===== src/rtl/crp16_pkg.sv =====
// crp16_pkg
//   Shared CRP16 definitions used by the program loader.
//   - loader_state_e : 3-bit loader FSM state encoding
//   - LOADER_BASE_ADDR : default RAM word address of the first loaded word
//   - loader_busy() : true for the states in which a load is in progress
package crp16_pkg;

    typedef enum logic [2:0] {
        ST_IDLE   = 3'd0,
        ST_HDR_HI = 3'd1,
        ST_HDR_LO = 3'd2,
        ST_DAT_HI = 3'd3,
        ST_DAT_LO = 3'd4,
        ST_WRITE  = 3'd5,
        ST_DONE   = 3'd6
    } loader_state_e;

    localparam logic [15:0] LOADER_BASE_ADDR = 16'h0000;

    function automatic logic loader_busy(input loader_state_e s);
        return (s == ST_HDR_HI) || (s == ST_HDR_LO) || (s == ST_DAT_HI) ||
               (s == ST_DAT_LO) || (s == ST_WRITE);
    endfunction

endpackage


===== src/rtl/register.sv =====
// register
//   Generic enabled register with synchronous active-low clear.
//   Ports:
//     clk_i  : clock, rising edge
//     rst_ni : synchronous active-low reset, clears q_o to zero
//     en_i   : load enable
//     d_i    : next value, loaded when en_i is high
//     q_o    : current value
module register #(
    parameter int unsigned WIDTH = 16
) (
    input  logic             clk_i,
    input  logic             rst_ni,
    input  logic             en_i,
    input  logic [WIDTH-1:0] d_i,
    output logic [WIDTH-1:0] q_o
);

    always_ff @(posedge clk_i) begin
        if (!rst_ni) begin
            q_o <= '0;
        end else if (en_i) begin
            q_o <= d_i;
        end
    end

endmodule


===== src/rtl/crp16_prog_loader.sv =====
// crp16_prog_loader
//   Loads a program image into the CRP16 unified RAM from a byte stream and
//   then releases the CPU. Sits between datapath port B and RAM port B:
//   while loading the loader owns RAM port B and the CPU is held; once the
//   load is complete the datapath port-B signals pass straight through.
//   Frame: 16-bit word count N, then N 16-bit words, all high byte first.
//   Ports:
//     clock, reset          : clock; synchronous active-low reset
//     start                 : request a (re)load, honoured in IDLE and DONE
//     in_data/in_valid/in_ready : byte stream with valid/ready handshake
//     cpu_hold              : 1 while the datapath must stay held
//     busy                  : 1 while a load is in progress
//     words_loaded          : words written so far in the current load
//     dp_address_b/dp_data_b/dp_wren_b : datapath port-B request
//     address_b/data_b/wren_b          : RAM port-B request
module crp16_prog_loader
    import crp16_pkg::*;
#(
    parameter logic [15:0] BASE_ADDR = LOADER_BASE_ADDR,
    parameter bit          AUTO_LOAD = 1'b1
) (
    input  logic        clock,
    input  logic        reset,
    input  logic        start,
    input  logic [7:0]  in_data,
    input  logic        in_valid,
    output logic        in_ready,
    output logic        cpu_hold,
    output logic        busy,
    output logic [15:0] words_loaded,
    input  logic [15:0] dp_address_b,
    input  logic [15:0] dp_data_b,
    input  logic        dp_wren_b,
    output logic [15:0] address_b,
    output logic [15:0] data_b,
    output logic        wren_b
);

    loader_state_e state_q, state_d;

    // Set by reset when AUTO_LOAD is enabled; consumed by the first edge
    // with reset released, which is the edge that leaves IDLE.
    logic auto_q;

    logic        cnt_en,  word_en,  wl_en;
    logic [15:0] cnt_d,   word_d,   wl_d;
    logic [15:0] cnt_q,   word_q,   wl_q;
    logic [15:0] wl_inc;
    logic [15:0] load_addr;

    always_ff @(posedge clock) begin
        if (!reset) begin
            state_q <= ST_IDLE;
            auto_q  <= AUTO_LOAD;
        end else begin
            state_q <= state_d;
            auto_q  <= 1'b0;
        end
    end

    register #(.WIDTH(16)) u_cnt_reg (
        .clk_i  (clock),
        .rst_ni (reset),
        .en_i   (cnt_en),
        .d_i    (cnt_d),
        .q_o    (cnt_q)
    );

    register #(.WIDTH(16)) u_word_reg (
        .clk_i  (clock),
        .rst_ni (reset),
        .en_i   (word_en),
        .d_i    (word_d),
        .q_o    (word_q)
    );

    register #(.WIDTH(16)) u_words_loaded_reg (
        .clk_i  (clock),
        .rst_ni (reset),
        .en_i   (wl_en),
        .d_i    (wl_d),
        .q_o    (wl_q)
    );

    assign wl_inc = wl_q + 16'd1;

    always_comb begin
        state_d  = state_q;
        in_ready = 1'b0;
        cnt_en   = 1'b0;
        cnt_d    = cnt_q;
        word_en  = 1'b0;
        word_d   = word_q;
        wl_en    = 1'b0;
        wl_d     = wl_q;

        case (state_q)
            ST_IDLE: begin
                // in_ready stays low here, so a byte offered together with
                // start is not consumed on this edge.
                if (start || auto_q) begin
                    state_d = ST_HDR_HI;
                    wl_en   = 1'b1;
                    wl_d    = '0;
                end
            end
            ST_HDR_HI: begin
                in_ready = 1'b1;
                if (in_valid) begin
                    cnt_en  = 1'b1;
                    cnt_d   = {in_data, cnt_q[7:0]};
                    state_d = ST_HDR_LO;
                end
            end
            ST_HDR_LO: begin
                in_ready = 1'b1;
                if (in_valid) begin
                    cnt_en  = 1'b1;
                    cnt_d   = {cnt_q[15:8], in_data};
                    // An empty image completes without any write.
                    state_d = ({cnt_q[15:8], in_data} == 16'h0000) ? ST_DONE : ST_DAT_HI;
                end
            end
            ST_DAT_HI: begin
                in_ready = 1'b1;
                if (in_valid) begin
                    word_en = 1'b1;
                    word_d  = {in_data, word_q[7:0]};
                    state_d = ST_DAT_LO;
                end
            end
            ST_DAT_LO: begin
                in_ready = 1'b1;
                if (in_valid) begin
                    word_en = 1'b1;
                    word_d  = {word_q[15:8], in_data};
                    state_d = ST_WRITE;
                end
            end
            ST_WRITE: begin
                wl_en   = 1'b1;
                wl_d    = wl_inc;
                state_d = (wl_inc == cnt_q) ? ST_DONE : ST_DAT_HI;
            end
            ST_DONE: begin
                if (start) begin
                    state_d = ST_HDR_HI;
                    wl_en   = 1'b1;
                    wl_d    = '0;
                end
            end
            default: begin
                state_d = ST_IDLE;
            end
        endcase
    end

    assign load_addr    = BASE_ADDR + wl_q;
    assign busy         = loader_busy(state_q);
    assign cpu_hold     = (state_q != ST_DONE);
    assign words_loaded = wl_q;

    // Port-B ownership. The loader write is qualified with reset so that a
    // reset arriving during WRITE aborts without committing that word.
    always_comb begin
        if (state_q == ST_DONE) begin
            address_b = dp_address_b;
            data_b    = dp_data_b;
            wren_b    = dp_wren_b;
        end else begin
            address_b = load_addr;
            data_b    = word_q;
            wren_b    = (state_q == ST_WRITE) && reset;
        end
    end

endmodule

===== config.mk =====
export PLATFORM = asap7
export DESIGN_NAME = crp16_prog_loader
export DESIGN_NICKNAME = d
export VERILOG_FILES = /design/src/rtl/crp16_pkg.sv /design/src/rtl/register.sv /design/src/rtl/crp16_prog_loader.sv
export SDC_FILE = /design/constraint.sdc
export NUM_CORES = 1
export LEC_CHECK = 0
export BUFFER_PORTS_ARGS = -buffer_cell BUFx2_ASAP7_75t_R
export CORE_MARGIN = 1
export CORE_UTILIZATION = 33
export CORNER = BC
export CTS_CLUSTER_DIAMETER = 30
export CTS_CLUSTER_SIZE = 24
export DETAILED_ROUTE_END_ITERATION = 16
export HOLD_SLACK_MARGIN = 12.0
export SYNTH_ARGS = -nofsm -noshare
export SYNTH_HDL_FRONTEND = slang
export SYNTH_HIERARCHICAL = 1
export SYNTH_MINIMUM_KEEP_SIZE = 0
export SYNTH_SLANG_ARGS = --single-unit

===== constraint.sdc =====
# times in ps, capacitances in fF
create_clock -name clock -period 590 [get_ports clock]
set_input_delay 59 -clock clock [delete_from_list [all_inputs] [get_ports clock]]
set_output_delay 59 -clock clock [all_outputs]
set_load 1 [all_outputs]

# Word-level counts from Yosys, hierarchy flattened

Cells that the tools add are included.

Flip-flop bits (word level): 52
Input bits: 45
Output and inout bits: 52
Word-level logic and storage cells: 71

Add/sub/neg operators: 1
Equality and inequality tests: 14
Multiplexer cells: 27
Bitwise gates (word level): 4
Reductions and logical operators: 18

Operator list:

| kind                                                             | count |
|---|---|
| 16-bit 2-to-1 mux                                                | 5 |
| 16-bit case mux with 2 select lines                              | 2 |
| 16-bit case mux with 3 select lines                              | 1 |
| 3-bit 2-to-1 mux                                                 | 8 |
| 3-bit case mux with 7 select lines                               | 1 |
| 4-bit AND reduction                                              | 5 |
| 16-bit by 1-bit adder with 16-bit output (second input constant) | 1 |
| 16-bit == test                                                   | 1 |
| 16-bit zero test                                                 | 1 |
| 2-bit != test (second input constant)                            | 6 |
| 3-bit == test (second input constant)                            | 3 |
| 1-bit 2-to-1 mux                                                 | 8 |
| 8-bit 2-to-1 mux                                                 | 1 |
| 3-bit by 2-bit == test with 1-bit output (second input constant) | 2 |
| 6-bit AND reduction                                              | 1 |
| 1-bit logical OR                                                 | 5 |
| 1-bit inverter                                                   | 4 |
| 2-bit OR reduction                                               | 2 |
| 4-bit OR reduction                                               | 1 |
| 3-bit by 1-bit == test with 1-bit output (second input constant) | 1 |
| 3-bit zero test                                                  | 1 |
| 3-bit != test (second input constant)                            | 1 |
| 1-bit case mux with 3 select lines                               | 1 |
| 3-bit nonzero test                                               | 1 |
| 1-bit logical AND                                                | 1 |

# Logic depth before layout (Yosys ltp)

Gate-level depths: netlist of the first run.

Depth in word-level cells: 5
Depth in mapped cells: 10
Gate-level depth less buffers: 9

# Cells and area by module

The synthesis of the first run kept the hierarchy.

By module, submodules not included:

| module            | instances | cells an instance | area each (sq um) | sequential area each (sq um) |
|---|---|---|---|---|
| crp16_prog_loader | 1         | 318               | 31.522            | 1.166 |
| register          | 3         | 84                | 10.308            | 4.666 |

# Least setup slack after synthesis of the first run

OpenSTA, ideal clock, no wires.

Path kind: flip-flop to flip-flop
Start: reg u_words_loaded_reg.q_o[1]
End: reg state_q[2]
Library setup time: 15.1 ps
Arrival: 247.6 ps
Data required time: 574.9 ps
Setup slack: 327.3 ps
Cell stages (with the launch flop): 11
Buffers on the path: 2
Cell sequence: DFFHQNx1 -> INVx1 -> BUFx6f -> AND4x1 -> BUFx6f -> AND4x1 -> XOR2x2 -> XOR2x2 -> OR3x1 -> OR5x1 -> AOI21x1

Longest elaborated chain between the ends: 4

RTL lines:

| item                                     | RTL line                 | RTL |
|---|---|---|
| start: declaration                       | register.sv:16           | `output logic [WIDTH-1:0] q_o` |
| start signal: assignment                 | register.sv:23           | `q_o <= d_i;` |
| 16-bit by 1-bit adder with 16-bit output | crp16_prog_loader.sv:85  | `assign wl_inc = wl_q + 16'd1;` |
| 16-bit == test                           | crp16_prog_loader.sv:143 | `state_d = (wl_inc == cnt_q) ? ST_DONE : ST_DAT_HI;` |
| 3-bit 2-to-1 mux                         | crp16_prog_loader.sv:143 |  |
| 3-bit case mux with 7 select lines       | crp16_prog_loader.sv:97  | `case (state_q)` |
| end signal: assignment                   | crp16_prog_loader.sv:56  | `state_q <= state_d;` |
| end: declaration                         | crp16_prog_loader.sv:39  | `loader_state_e state_q, state_d;` |

No other way between the ends.
A chain may end at the register's enable or synchronous reset.

# Worst setup path in the final report of the first run

Start: reg state_q[0]
End: reg u_words_loaded_reg.q_o[13]

Longest elaborated chain between the ends: 3
Elaborated cells between the ends (all ways): 9

RTL lines:

| item                                                    | RTL line                | RTL |
|---|---|---|
| 3-bit == test / 3-bit zero test (equally long branches) | crp16_prog_loader.sv:97 |  |
| 1-bit case mux with 3 select lines (*)                  | crp16_prog_loader.sv:97 |  |
| via wl_en                                               | crp16_prog_loader.sv:45 | `logic cnt_en, word_en, wl_en;` |
| 4-bit AND reduction (no line) (*)                       | -                       |  |

Mark *: on every way through the listed nets, which the timed path passes. The rest lies on a longest branch.

==> results of run 1 <==
==> layer usage <==
metal | vias to the layer above | track usage, % | share of wire [%]
M5 | 0 | 2.59 | 5.2
M6 | 0 | 0 | 0
M7 | - | 0 | 0
M3 | 222 | 15.3 | 51
M1 | 2006 | - | -
M2 | 2616 | 14.9 | 38
M4 | 72 | 1.84 | 6.0
==> sequential cells by signal, summed over array words and instances, names as in the netlist <==
name,count
state_q,3
auto_q,1
u_words_loaded_reg/q_o,16
u_cnt_reg/q_o,16
u_word_reg/q_o,16
==> cells in the final DEF, fill, tap and decap left out <==
cell | synthesis | final
XNOR2x2 | 13 | 13
OA211x2 | 1 | 1
XOR2x2 | 11 | 11
AND4x1 | 9 | 9
INVx5 | 0 | 1
NOR2x1 | 55 | 55
OA22x2 | 1 | 1
OAI22x1 | 2 | 2
AND4x2 | 1 | 1
AND5x2 | 1 | 1
OR5x1 | 4 | 4
DFFHQNx1 | 52 | 52
OR2x2 | 2 | 2
AND2x2 | 117 | 117
XNOR2x1 | 2 | 2
AO32x1 | 4 | 4
XOR2x1 | 1 | 1
BUFx2 | 18 | 96
BUFx4 | 0 | 5
NAND2x1 | 16 | 16
OA21x2 | 52 | 52
AOI21x1 | 3 | 3
CKINVDCx6p67 | 0 | 1
AND3x2 | 1 | 1
OR3x1 | 11 | 11
INVx1 | 66 | 66
AO21x1 | 76 | 76
NAND2x2 | 1 | 1
OR4x1 | 8 | 8
AND3x1 | 16 | 16
AO22x1 | 8 | 8
OAI21x1 | 3 | 3
BUFx24 | 0 | 1
BUFx3 | 0 | 3
AO21x2 | 1 | 1
==> path summary, 6_finish.rpt <==
kind / to / slack, ps / cells after the start
min: u_cnt_reg/q_o[10]$_SDFFE_PN0P_ / 50 / 2
max: u_words_loaded_reg/q_o[13]$_SDFFE_PN0P_ / 207 / 7
max reg2reg: u_words_loaded_reg/q_o[13]$_SDFFE_PN0P_ / 207 / 7
min reg2reg: u_cnt_reg/q_o[10]$_SDFFE_PN0P_ / 50 / 2
==> per-stage QoR <==
stage               hold slack [ps]  cells  setup slack (ps)  area [sq um]
finish                         50.1    745               207          70.7
floorplan                      47.9    570               327          62.4
CTS                            49.8    745               210          70.7
global placement               48.9    737               220          69.3
global route                   51.6    745               191          70.7
detailed placement             48.8    737               209          69.3
==> final cells by class <==
| type | count | area share, % |
|---|---|---|
| Clock inverter | 2 | 0.640 |
| Clock buffer | 6 | 1.34 |
| Sequential cell | 52 | 21.5 |
| Timing Repair Buffer | 99 | 10.3 |
| Inverter | 66 | 4.08 |
| Multi-Input combinational cell | 420 | 58.1 |
| Tap cell | 100 | 4.13 |
==> cells by family after synthesis <==
family	share of synthesized area (%)
simple gates	35.0
compound gates	23.7
flops	24.3
xor+xnor	7.00
buf+inv	9.99
==> worst max-delay path, delay by kind of cell, from the launching register on <==
family | cells | cell delay, ps
compound gates | 2 | 59
buf+inv | 3 | 157
flops | 1 | 73
simple gates | 2 | 79
==> power by group through the flow <==
stage / combinational, W / clock, W / sequential, W
6_report: 0.000214 / 0.000100 / 0.000159
5_1_grt: 0.000225 / 0.000105 / 0.000160
4_1_cts: 0.000215 / 0.000101 / 0.000159
3_5_place_dp: 0.000215 / 0 / 0.000165
3_3_place_gp: 0.000212 / 0 / 0.000164
2_1_floorplan: 0.000218 / 0 / 0.000154
==> out/results.tsv, run 1 <==
stage	metric	value	unit
yosys	synth_area_per_cell	0.110	sq um
yosys	synth_commonest_cells	117 x AND2x2, 76 x AO21x1, 66 x INVx1	
sta	tns	0	ps
job	drv_cap	0	
detailed_routing	drc	0	
power_and_ir_drop	leakagePower	52.1	nW
cts	root_buffer	BUFx4	
power_and_ir_drop	p_comb_share	45.2	%
final_layout	fin_nets	689	
critical_path	crit_top_cell	INVx1	
final_layout	ff_latch_area	15.2	sq um
floorplanning	fp.dieW	15.8	um
yosys	synth.largest_area_cell	DFFHQNx1	
power_and_ir_drop	sw_frac_of_total	41.3	%
grt	grt_max_degree	55	
critical_path	critical_path.cell_chain	INVx1 -> AND3x1 -> AOI21x1 -> INVx1 -> BUFx3 -> AND2x2 -> OA21x2	
detailed_routing	first_iter_violations	114	
critical_path	max_stage_delay	79	ps
detailed_routing	wl_m3	743	um
critical_path	critical_path_arrival	422	ps
yosys	netlist_instances	570	
floorplanning	die-area	248	sq um
detailed_routing	viasPerCell	6.60	
placed_design	place.gp.congestion	0.538	
placed_design	portBuffers	96	
detailed_routing	vias	4916	
sta	setup_violations	0	
floorplanning	pin_count	97	
cts	postCtsHoldBufs	0	
cts	cts_resized	0	
power_and_ir_drop	ir_drop	0.00160	V
sta	tightest_slew	190	ps
critical_path	cp-end-kind	flip-flop	
yosys	yosys_warnings	35	
sta	clock_skew	3.07	ps
grt	grtUsageTotal	7.17	%
critical_path	worstReg2RegStart	state_q[0]$_SDFFE_PN0P_	
hold_path	hold_class	reg2reg	
cts	cts_tree	built	
final_layout	syn_to_final_growth	13.2	%
yosys	synth_fp_nets	615	
sta	slew_violations	0	
yosys	synth_flop_cell	DFFHQNx1	
yosys	yosysTopAreaCellShare	24.3	%
cts	clock-sinks	52	
final_layout	layout-drive-gt1-share	47.9	%
placed_design	place_hpwl	1.10	mm
yosys	synth_seq_cells	52	
cts	clk_latency	47	ps
sta	fmax	2610	MHz
critical_path	startpoint	state_q[0]$_SDFFE_PN0P_	
grt	grt_pass1_wl	2.29	mm
yosys	ys_seq_area_share	24.3	%
cts	numCtsBuffers	5	
yosys	syn_area	62.4	sq um
power_and_ir_drop	seq_power_share	33.6	%
power_and_ir_drop	p_sw	0.000196	W
final_layout	multiInputGateArea	41.0	sq um
floorplanning	start_util	33.7	%
floorplanning	core_area	185	sq um
critical_path	cp_max_fo	22	
power_and_ir_drop	p_int	0.000278	W
critical_path	start_kind	flip-flop	
cts	htree_num_levels	2	
detailed_routing	dr.pass1.iters	3	
final_layout	antenna_cells	0	
power_and_ir_drop	p_total	0.000474	W
cts	cts_max_path_buffers	2	
run_status	outcome	completed	
grt	grt-ovfl-total	0	
yosys	yosys-top-cells-area	DFFHQNx1 24%, AND2x2 16%, AO21x1 11%, OA21x2 8.5%, NOR2x1 7.7%	
detailed_routing	routed_wl	1.47	mm
final_layout	n_fill_cell	950	
floorplanning	std_cell_rows	50	
detailed_routing	wl_per_cell	1.97	um
critical_path	crit_slowest_cell	INVx1	
sta	rsz0062_at_grt	false	
detailed_routing	wl_m4	88	um
final_layout	finish.utilization	38.2	%
detailed_routing	ant_nets	0	
sta	slew_headroom	40.8	%
yosys	synth.distinct_cells	31	
yosys	async_flop_share	0	%
sta	hold_violations	0	
floorplanning	fp.dieH	15.8	um
grt	grt_pass1_vias	4680	
power_and_ir_drop	clock_power_share	21.1	%
critical_path	critPathKind	reg2reg	
yosys	synth.most_common_cell	AND2x2	
cts	cts_setup_buffers	0	
sta	period_share	64.8	%
detailed_routing	drt-m2-wl	560	um
power_and_ir_drop	powerDensity	6710	nW/um^2
sta	min_period	383	ps
cts	clk_pin_slew	24	ps
critical_path	cp_data_required_time	630	ps
hold_path	hp-start	u_cnt_reg/q_o[10]$_SDFFE_PN0P_	
Power figures use the tool's default switching activity.
==> run 2: changes to the inputs <==
- ABC_AREA: default -> 1
- clock period: 590 -> 320 ps (I/O delays scaled with it)
==> run 2 against run 1 <==
Sequential cell count stayed put; sequential share of layout area fell by 2.6 points; die area increased by 14%; core utilization fell by 0.82 points; hold slack worse by 32 ps; combinational power rose to 8.0 times the previous value; register-to-register slack got worse by 140 ps.
==> out/results.tsv, run 2 <==
stage	metric	value	unit	change
yosys	async_flop_share	0	%	unchanged
sta	holdWs	18.2	ps	-31.9 ps
placed_design	portBuffers	96		unchanged
power_and_ir_drop	powerDensity	28800	nW/um^2	+330%
critical_path	worstReg2RegStart	u_words_loaded_reg/q_o[1]$_SDFFE_PN0P_		
final_layout	fin_area	80.3	sq um	+14%
critical_path	critPathKind	reg2out		
power_and_ir_drop	p_total	0.00231	W	+390%
cts	clk_latency	48	ps	about the same
critical_path	cp_data_required_time	288	ps	-342 ps
hold_path	hp-start	in_data[7]		
sta	hold_violations	0		unchanged
job	drv_cap	0		unchanged
placed_design	place_hpwl	1.20	mm	+8.8%
grt	grt-ovfl-total	0		unchanged
yosys	synth_seq_cells	52		unchanged
sta	slew_headroom	57.0	%	+16 points
critical_path	cp-end-kind	primary output		
detailed_routing	wl_m4	114	um	+30%
detailed_routing	vias	5333		+8.5%
critical_path	r2r-end	state_q[0]$_SDFFE_PN0P_		
final_layout	fin_nets	744		+8.0%
final_layout	n_fill_cell	1120		+18%
critical_path	reg2regPathDepth	11		+4
sta	period_share	95.2	%	
critical_path	start_kind	flip-flop		
sta	tightest_slew	138	ps	-51.8 ps
critical_path	r2r_setup_slack	63	ps	-145 ps
sta	min_period	305	ps	
yosys	synth_commonest_cells	97 x INVx1, 65 x OAI21x1, 64 x NOR2x2		
critical_path	critical_path_arrival	273	ps	-149 ps
final_layout	largestRegisters	u_cnt_reg/q_o x16, u_word_reg/q_o x16, u_words_loaded_reg/q_o x16		
final_layout	antenna_cells	0		unchanged
hold_path	hold_class	in2reg		
cts	numCtsBuffers	5		unchanged
yosys	yosys-top-cells-area	DFFHQNx1 21%, NOR2x2 13%, OAI21x1 10%, NOR2x1 7.6%, AO32x1 7.4%		
cts	postCtsHoldBufs	0		unchanged
cts	root_buffer	BUFx4		
critical_path	max_stage_delay	58	ps	-21 ps
final_layout	final_cell_mix	97 x INVx1, 96 x BUFx2, 65 x OAI21x1		
detailed_routing	dr.pass1.iters	6		+3
cts	htree_num_levels	2		unchanged
cts	cts_max_path_buffers	2		unchanged
yosys	synth.most_common_cell	INVx1		
hold_path	min_path_cells	4		+2
sta	setup_violations	0		unchanged
yosys	synth_area_per_cell	0.116	sq um	+6.2%
sta	slew_violations	0		unchanged
hold_path	min_to	u_cnt_reg/q_o[15]$_SDFFE_PN0P_		
yosys	synth.largest_area_cell	DFFHQNx1		
yosys	synth_fp_nets	668		+8.6%
floorplanning	fp.dieW	16.8	um	+6.7%
final_layout	layout-drive-gt1-share	30.6	%	-17 points
yosys	synth.distinct_cells	30		-3.2%
grt	grt_pass1_vias	4814		+2.9%
floorplanning	core_area	215	sq um	+16%
cts	clock-sinks	52		unchanged
power_and_ir_drop	ir_drop	0.00837	V	+420%
sta	tns	0	ps	unchanged
critical_path	crit_slowest_cell	DFFHQNx1		
final_layout	syn_to_final_growth	10.8	%	
final_layout	final_common_cell	INVx1		
sta	clock_skew	3.71	ps	+0.642 ps
sta	rsz0062_at_grt	false		
cts	cts_tree	built		
final_layout	finish.utilization	37.3	%	-0.82 points
yosys	yosys_warnings	35		unchanged
critical_path	cp_max_fo	34		+55%
floorplanning	pin_count	97		unchanged
sta	fmax	3280	MHz	
final_layout	ff_latch_area	15.2	sq um	unchanged
critical_path	critical_path.cell_chain	INVx1 -> NOR2x1 -> BUFx6f -> AND3x1 -> AO21x1 -> BUFx2		
grt	grt_max_degree	53		-3.6%
floorplanning	start_util	33.7	%	about the same
detailed_routing	wl_m3	718	um	-3.4%
final_layout	multiInputGateArea	47.3	sq um	+15%
power_and_ir_drop	leakagePower	50.1	nW	-3.9%
yosys	synth_flop_cell	DFFHQNx1		
detailed_routing	routed_wl	1.58	mm	+7.2%
grt	grt_pass1_wl	2.49	mm	+8.5%
placed_design	place.gp.congestion	0.558		+3.7%
run_status	outcome	completed		
floorplanning	die-area	283	sq um	+14%
detailed_routing	first_iter_violations	160		+40%
yosys	syn_area	72.5	sq um	+16%
floorplanning	std_cell_rows	54		+8.0%
cts	cts_setup_buffers	0		unchanged
yosys	ys_seq_area_share	20.9	%	-3.4 points
floorplanning	fp.dieH	16.8	um	+6.7%
detailed_routing	ant_nets	0		unchanged
detailed_routing	drt-m2-wl	698	um	+25%
detailed_routing	viasPerCell	6.60		about the same
yosys	yosysTopAreaCellShare	20.9	%	-3.4 points
yosys	netlist_instances	623		+9.3%
detailed_routing	drc	0		unchanged
cts	clk_pin_slew	27	ps	+3 ps
detailed_routing	wl_per_cell	1.95	um	-1.1%
cts	cts_resized	0		unchanged
placed_design	post_dp_cell_area	79.0	sq um	+14%
grt	grtUsageTotal	6.81	%	-0.37 points
==> run 2: kinds of logic (layout without fill, tap and decap cells) <==
family	count (synthesis)	after routing	share of synthesized area, %
and+or+nand+nor	252	252	38.1
DFF	52	52	20.9
buffers and inverters	144	221	13.9
AOI/OAI and AO/OA	166	166	25.1
xor gates and xnor gates	9	9	2.05
==> run 2: where the power goes <==
part           internal (W)  switching [W]
registers          0.000419      0.0000357
clock network     0.0000484       0.000101
logic              0.000621        0.00108
==> run 2: worst max-delay path, delay by kind of cell (launching register included) <==
kind | cells | cell delay (ps)
buffers and inverters | 3 | 84
DFF | 1 | 58
and+or+nand+nor | 2 | 55
AOI/OAI and AO/OA | 1 | 15
==> run 2: worst max-delay path by stage <==
stage                                                start                       to  slack (ps)  cells past startpoint
CTS                                state_q[0]$_SDFFE_PN0P_            address_b[14]          17                      6
global placement    u_words_loaded_reg/q_o[1]$_SDFFE_PN0P_  state_q[0]$_SDFFE_PN0P_          64                     11
finish                             state_q[0]$_SDFFE_PN0P_            address_b[14]          15                      6
floorplan           u_words_loaded_reg/q_o[2]$_SDFFE_PN0P_  state_q[0]$_SDFFE_PN0P_          80                     12
global route                       state_q[0]$_SDFFE_PN0P_             address_b[7]           4                      6
detailed placement  u_words_loaded_reg/q_o[1]$_SDFFE_PN0P_  state_q[0]$_SDFFE_PN0P_          62                     11
==> run 2: final cells by class <==
| type | count | share of cell area, % |
|---|---|---|
| well taps | 108 | 3.92 |
| clock inverters | 3 | 0.981 |
| repair buffers | 110 | 10.5 |
| clock buffers | 5 | 0.636 |
| flip-flops and latches | 52 | 18.9 |
| inverters | 103 | 6.23 |
| multi-input cells | 427 | 58.9 |
==> run 2: routing by layer <==
layer | up-vias | share of wire, % | GRT usage, %
M7 | - | 0 | 0
M6 | 0 | 0 | 0
M5 | 0 | 2.7 | 1.51
M4 | 49 | 7.2 | 2.25
M3 | 236 | 46 | 12.5
M2 | 2846 | 44 | 16.9
M1 | 2202 | - | -
==> run 2: per-stage QoR <==
stage,setup WS (ps),std cells
floorplan,80.5,623
global placement,63.9,800
detailed placement,61.9,800
CTS,17.4,808
global route,4.05,808
finish,15.3,808
==> run 3: changes to the inputs <==
- ABC_AREA: 1 -> default
==> run 3 against run 2 <==
Non-clock buffer count is 2 lower; sequential power decreased by 41%; via count shrank 8.7%; wire length decreased by 9.0%; core utilization rose by 0.81 points; setup slack improved by 20 ps; critical path depth increased by 2; global-route usage grew 0.28 points; hold slack improved by 13 ps; clock skew decreased by 0.98 ps; maximum frequency rose by 7.1%; first-iteration DRC count fell by 27%; largest cell class unchanged.
==> out/results.tsv, run 3 (synthesis results as in run 1) <==
stage	metric	value	unit	change
detailed_routing	wl_m3	717	um	-0.14%
final_layout	finish.utilization	38.1	%	+0.81 points
floorplanning	pin_count	97		unchanged
cts	numCtsBuffers	5		unchanged
placed_design	post_dp_cell_area	70.1	sq um	-11%
final_layout	final_cell_mix	117 x AND2x2, 96 x BUFx2, 76 x AO21x1		
power_and_ir_drop	leakagePower	52.3	nW	+4.5%
sta	period_share	88.9	%	-6.3 points
floorplanning	core_area	185	sq um	-14%
sta	rsz0062_at_grt	false		
sta	fmax	3520	MHz	+7.1%
floorplanning	fp.dieW	15.8	um	-6.3%
grt	grt-ovfl-total	0		unchanged
critical_path	critPathBufInv	1		-2
critical_path	critPathKind	reg2reg		
final_layout	largestRegisters	u_cnt_reg/q_o x16, u_word_reg/q_o x16, u_words_loaded_reg/q_o x16		
power_and_ir_drop	p_int	0.000478	W	-56%
critical_path	cp_data_required_time	355	ps	+67 ps
critical_path	cp-end-kind	flip-flop		
detailed_routing	dr.pass1.iters	3		-3
cts	htree_num_levels	2		unchanged
sta	min_period	284	ps	-20.3 ps
sta	setup_violations	0		unchanged
power_and_ir_drop	clock_power_share	14.5	%	+8.0 points
critical_path	critical_path.cell_chain	INVx1 -> AND4x1 -> AND4x1 -> XOR2x2 -> XOR2x2 -> OR5x1 -> OR5x1 -> AOI21x1		
floorplanning	fp.dieH	15.8	um	-6.3%
detailed_routing	drc	0		unchanged
sta	hold_violations	0		unchanged
placed_design	dp_worst_setup_slack	39.7	ps	-22.2 ps
power_and_ir_drop	ir_drop	0.00316	V	-62%
cts	clk_latency	45	ps	-3 ps
final_layout	antenna_cells	0		unchanged
sta	clock_skew	2.73	ps	-0.982 ps
detailed_routing	vias	4870		-8.7%
detailed_routing	first_iter_violations	117		-27%
placed_design	portBuffers	96		unchanged
cts	postCtsHoldBufs	0		unchanged
power_and_ir_drop	sw_frac_of_total	42.0	%	-11 points
floorplanning	start_util	33.7	%	about the same
final_layout	syn_to_final_growth	13.1	%	
detailed_routing	ant_nets	0		unchanged
critical_path	critical_path_arrival	320	ps	+47 ps
grt	grtUsageTotal	7.09	%	+0.28 points
cts	cts_resized	0		unchanged
critical_path	max_stage_delay	51	ps	-7 ps
final_layout	fin_area	70.6	sq um	-12%
cts	cts_setup_buffers	0		unchanged
job	drv_cap	0		unchanged
critical_path	cp_max_fo	9		-74%
critical_path	start_kind	flip-flop		
sta	slew_violations	0		unchanged
final_layout	fin_nets	698		-6.2%
placed_design	place.gp.congestion	0.527		-5.6%
cts	clk_pin_slew	22	ps	-6 ps
sta	slew_headroom	67.2	%	+10 points
detailed_routing	routed_wl	1.43	mm	-9.0%
power_and_ir_drop	powerDensity	11700	nW/um^2	-59%
detailed_routing	viasPerCell	6.48		-1.9%
sta	setup_ws	35.6	ps	+20.3 ps
placed_design	place_hpwl	1.06	mm	-11%
power_and_ir_drop	p_comb_share	52.9	%	-21 points
run_status	outcome	completed		
cts	clock-sinks	52		unchanged
cts	root_buffer	BUFx4		
critical_path	r2r_setup_slack	36	ps	-27 ps
detailed_routing	drt-m2-wl	565	um	-19%
grt	grt_pass1_vias	4680		-2.8%
final_layout	layout-drive-gt1-share	48.5	%	+18 points
grt	grt_max_degree	34		-36%
sta	tightest_slew	105	ps	-32.6 ps
floorplanning	die-area	248	sq um	-12%
grt	grt_pass1_wl	2.27	mm	-8.6%
hold_path	hold_class	in2reg		
final_layout	final_common_cell	AND2x2		
power_and_ir_drop	p_sw	0.000347	W	-72%
power_and_ir_drop	seq_power_share	32.6	%	+13 points
critical_path	path_delay_family	simple AND/OR/NAND/NOR gates		
cts	cts_max_path_buffers	2		unchanged
detailed_routing	wl_m4	80	um	-30%
floorplanning	std_cell_rows	50		-7.4%
critical_path	crit_slowest_cell	AND4x1		
detailed_routing	wl_per_cell	1.91	um	-2.2%
sta	holdWs	31.6	ps	+13.5 ps
cts	cts_tree	built		
sta	tns	0	ps	unchanged
final_layout	n_fill_cell	968		-14%
run 3: changes by cell type in the layout (fill, tap and decap cells not counted), moves of 31 or more:
cell / previous run / this run
AO32x1: 46 / 4
NOR2x2: 64 / 0
OAI21x1: 65 / 3
INVx1: 97 / 66
OA21x2: 2 / 52
AND2x2: 10 / 117
AO21x1: 40 / 76
run 3: worst paths after layout:
path | startpoint | endpoint | cells after the start
worst min register to register | u_cnt_reg/q_o[10]$_SDFFE_PN0P_ | u_cnt_reg/q_o[10]$_SDFFE_PN0P_ | 2
worst min-delay path | reset | u_words_loaded_reg/q_o[14]$_SDFFE_PN0P_ | 2
worst max-delay path | u_words_loaded_reg/q_o[1]$_SDFFE_PN0P_ | state_q[2]$_SDFFE_PN0P_ | 8
worst max register to register | u_words_loaded_reg/q_o[1]$_SDFFE_PN0P_ | state_q[2]$_SDFFE_PN0P_ | 8
run 3: stage by stage:
step,std cells,power [W]
final,752,0.000824
after global routing,752,0.000855
after CTS,752,0.000829
after detailed placement,746,0.000716
after global placement,746,0.000712
after floorplan,570,0.000686
run 3: worst register-to-register path: cells and delay by family, from the launching register on:
family	cells	stage delay (ps)
buf+inv	1	27
flops	1	42
xor+xnor	2	47
simple gates	4	150
compound gates	1	10
run 3: routing by layer:
| layer | up-vias | part of all wire (%) | track usage [%] |
|---|---|---|---|
| M3 | 199 | 50 | 15.0 |
| M5 | 0 | 4.9 | 2.11 |
| M6 | 0 | 0 | 0 |
| M4 | 71 | 5.6 | 1.76 |
| M1 | 2023 | - | - |
| M7 | - | 0 | 0 |
| M2 | 2577 | 39 | 15.3 |
run 3: layout make-up:
class | count | area [sq um] | share of cell area (%)
Clock buffer | 5 | 0.510 | 0.722
Clock inverter | 1 | 0.0729 | 0.103
Inverter | 66 | 2.89 | 4.09
Multi-Input combinational cell | 420 | 41.0 | 58.1
Sequential cell | 52 | 15.2 | 21.5
Tap cell | 100 | 2.92 | 4.13
Timing Repair Buffer | 108 | 8.05 | 11.4
run 3: power by group through the flow:
stage | registers, W | clock network, W | logic, W
finish | 0.000269 | 0.000120 | 0.000436
CTS | 0.000269 | 0.000122 | 0.000438
floorplan | 0.000283 | 0 | 0.000402
detailed placement | 0.000279 | 0 | 0.000437
global route | 0.000269 | 0.000130 | 0.000456
global placement | 0.000279 | 0 | 0.000433
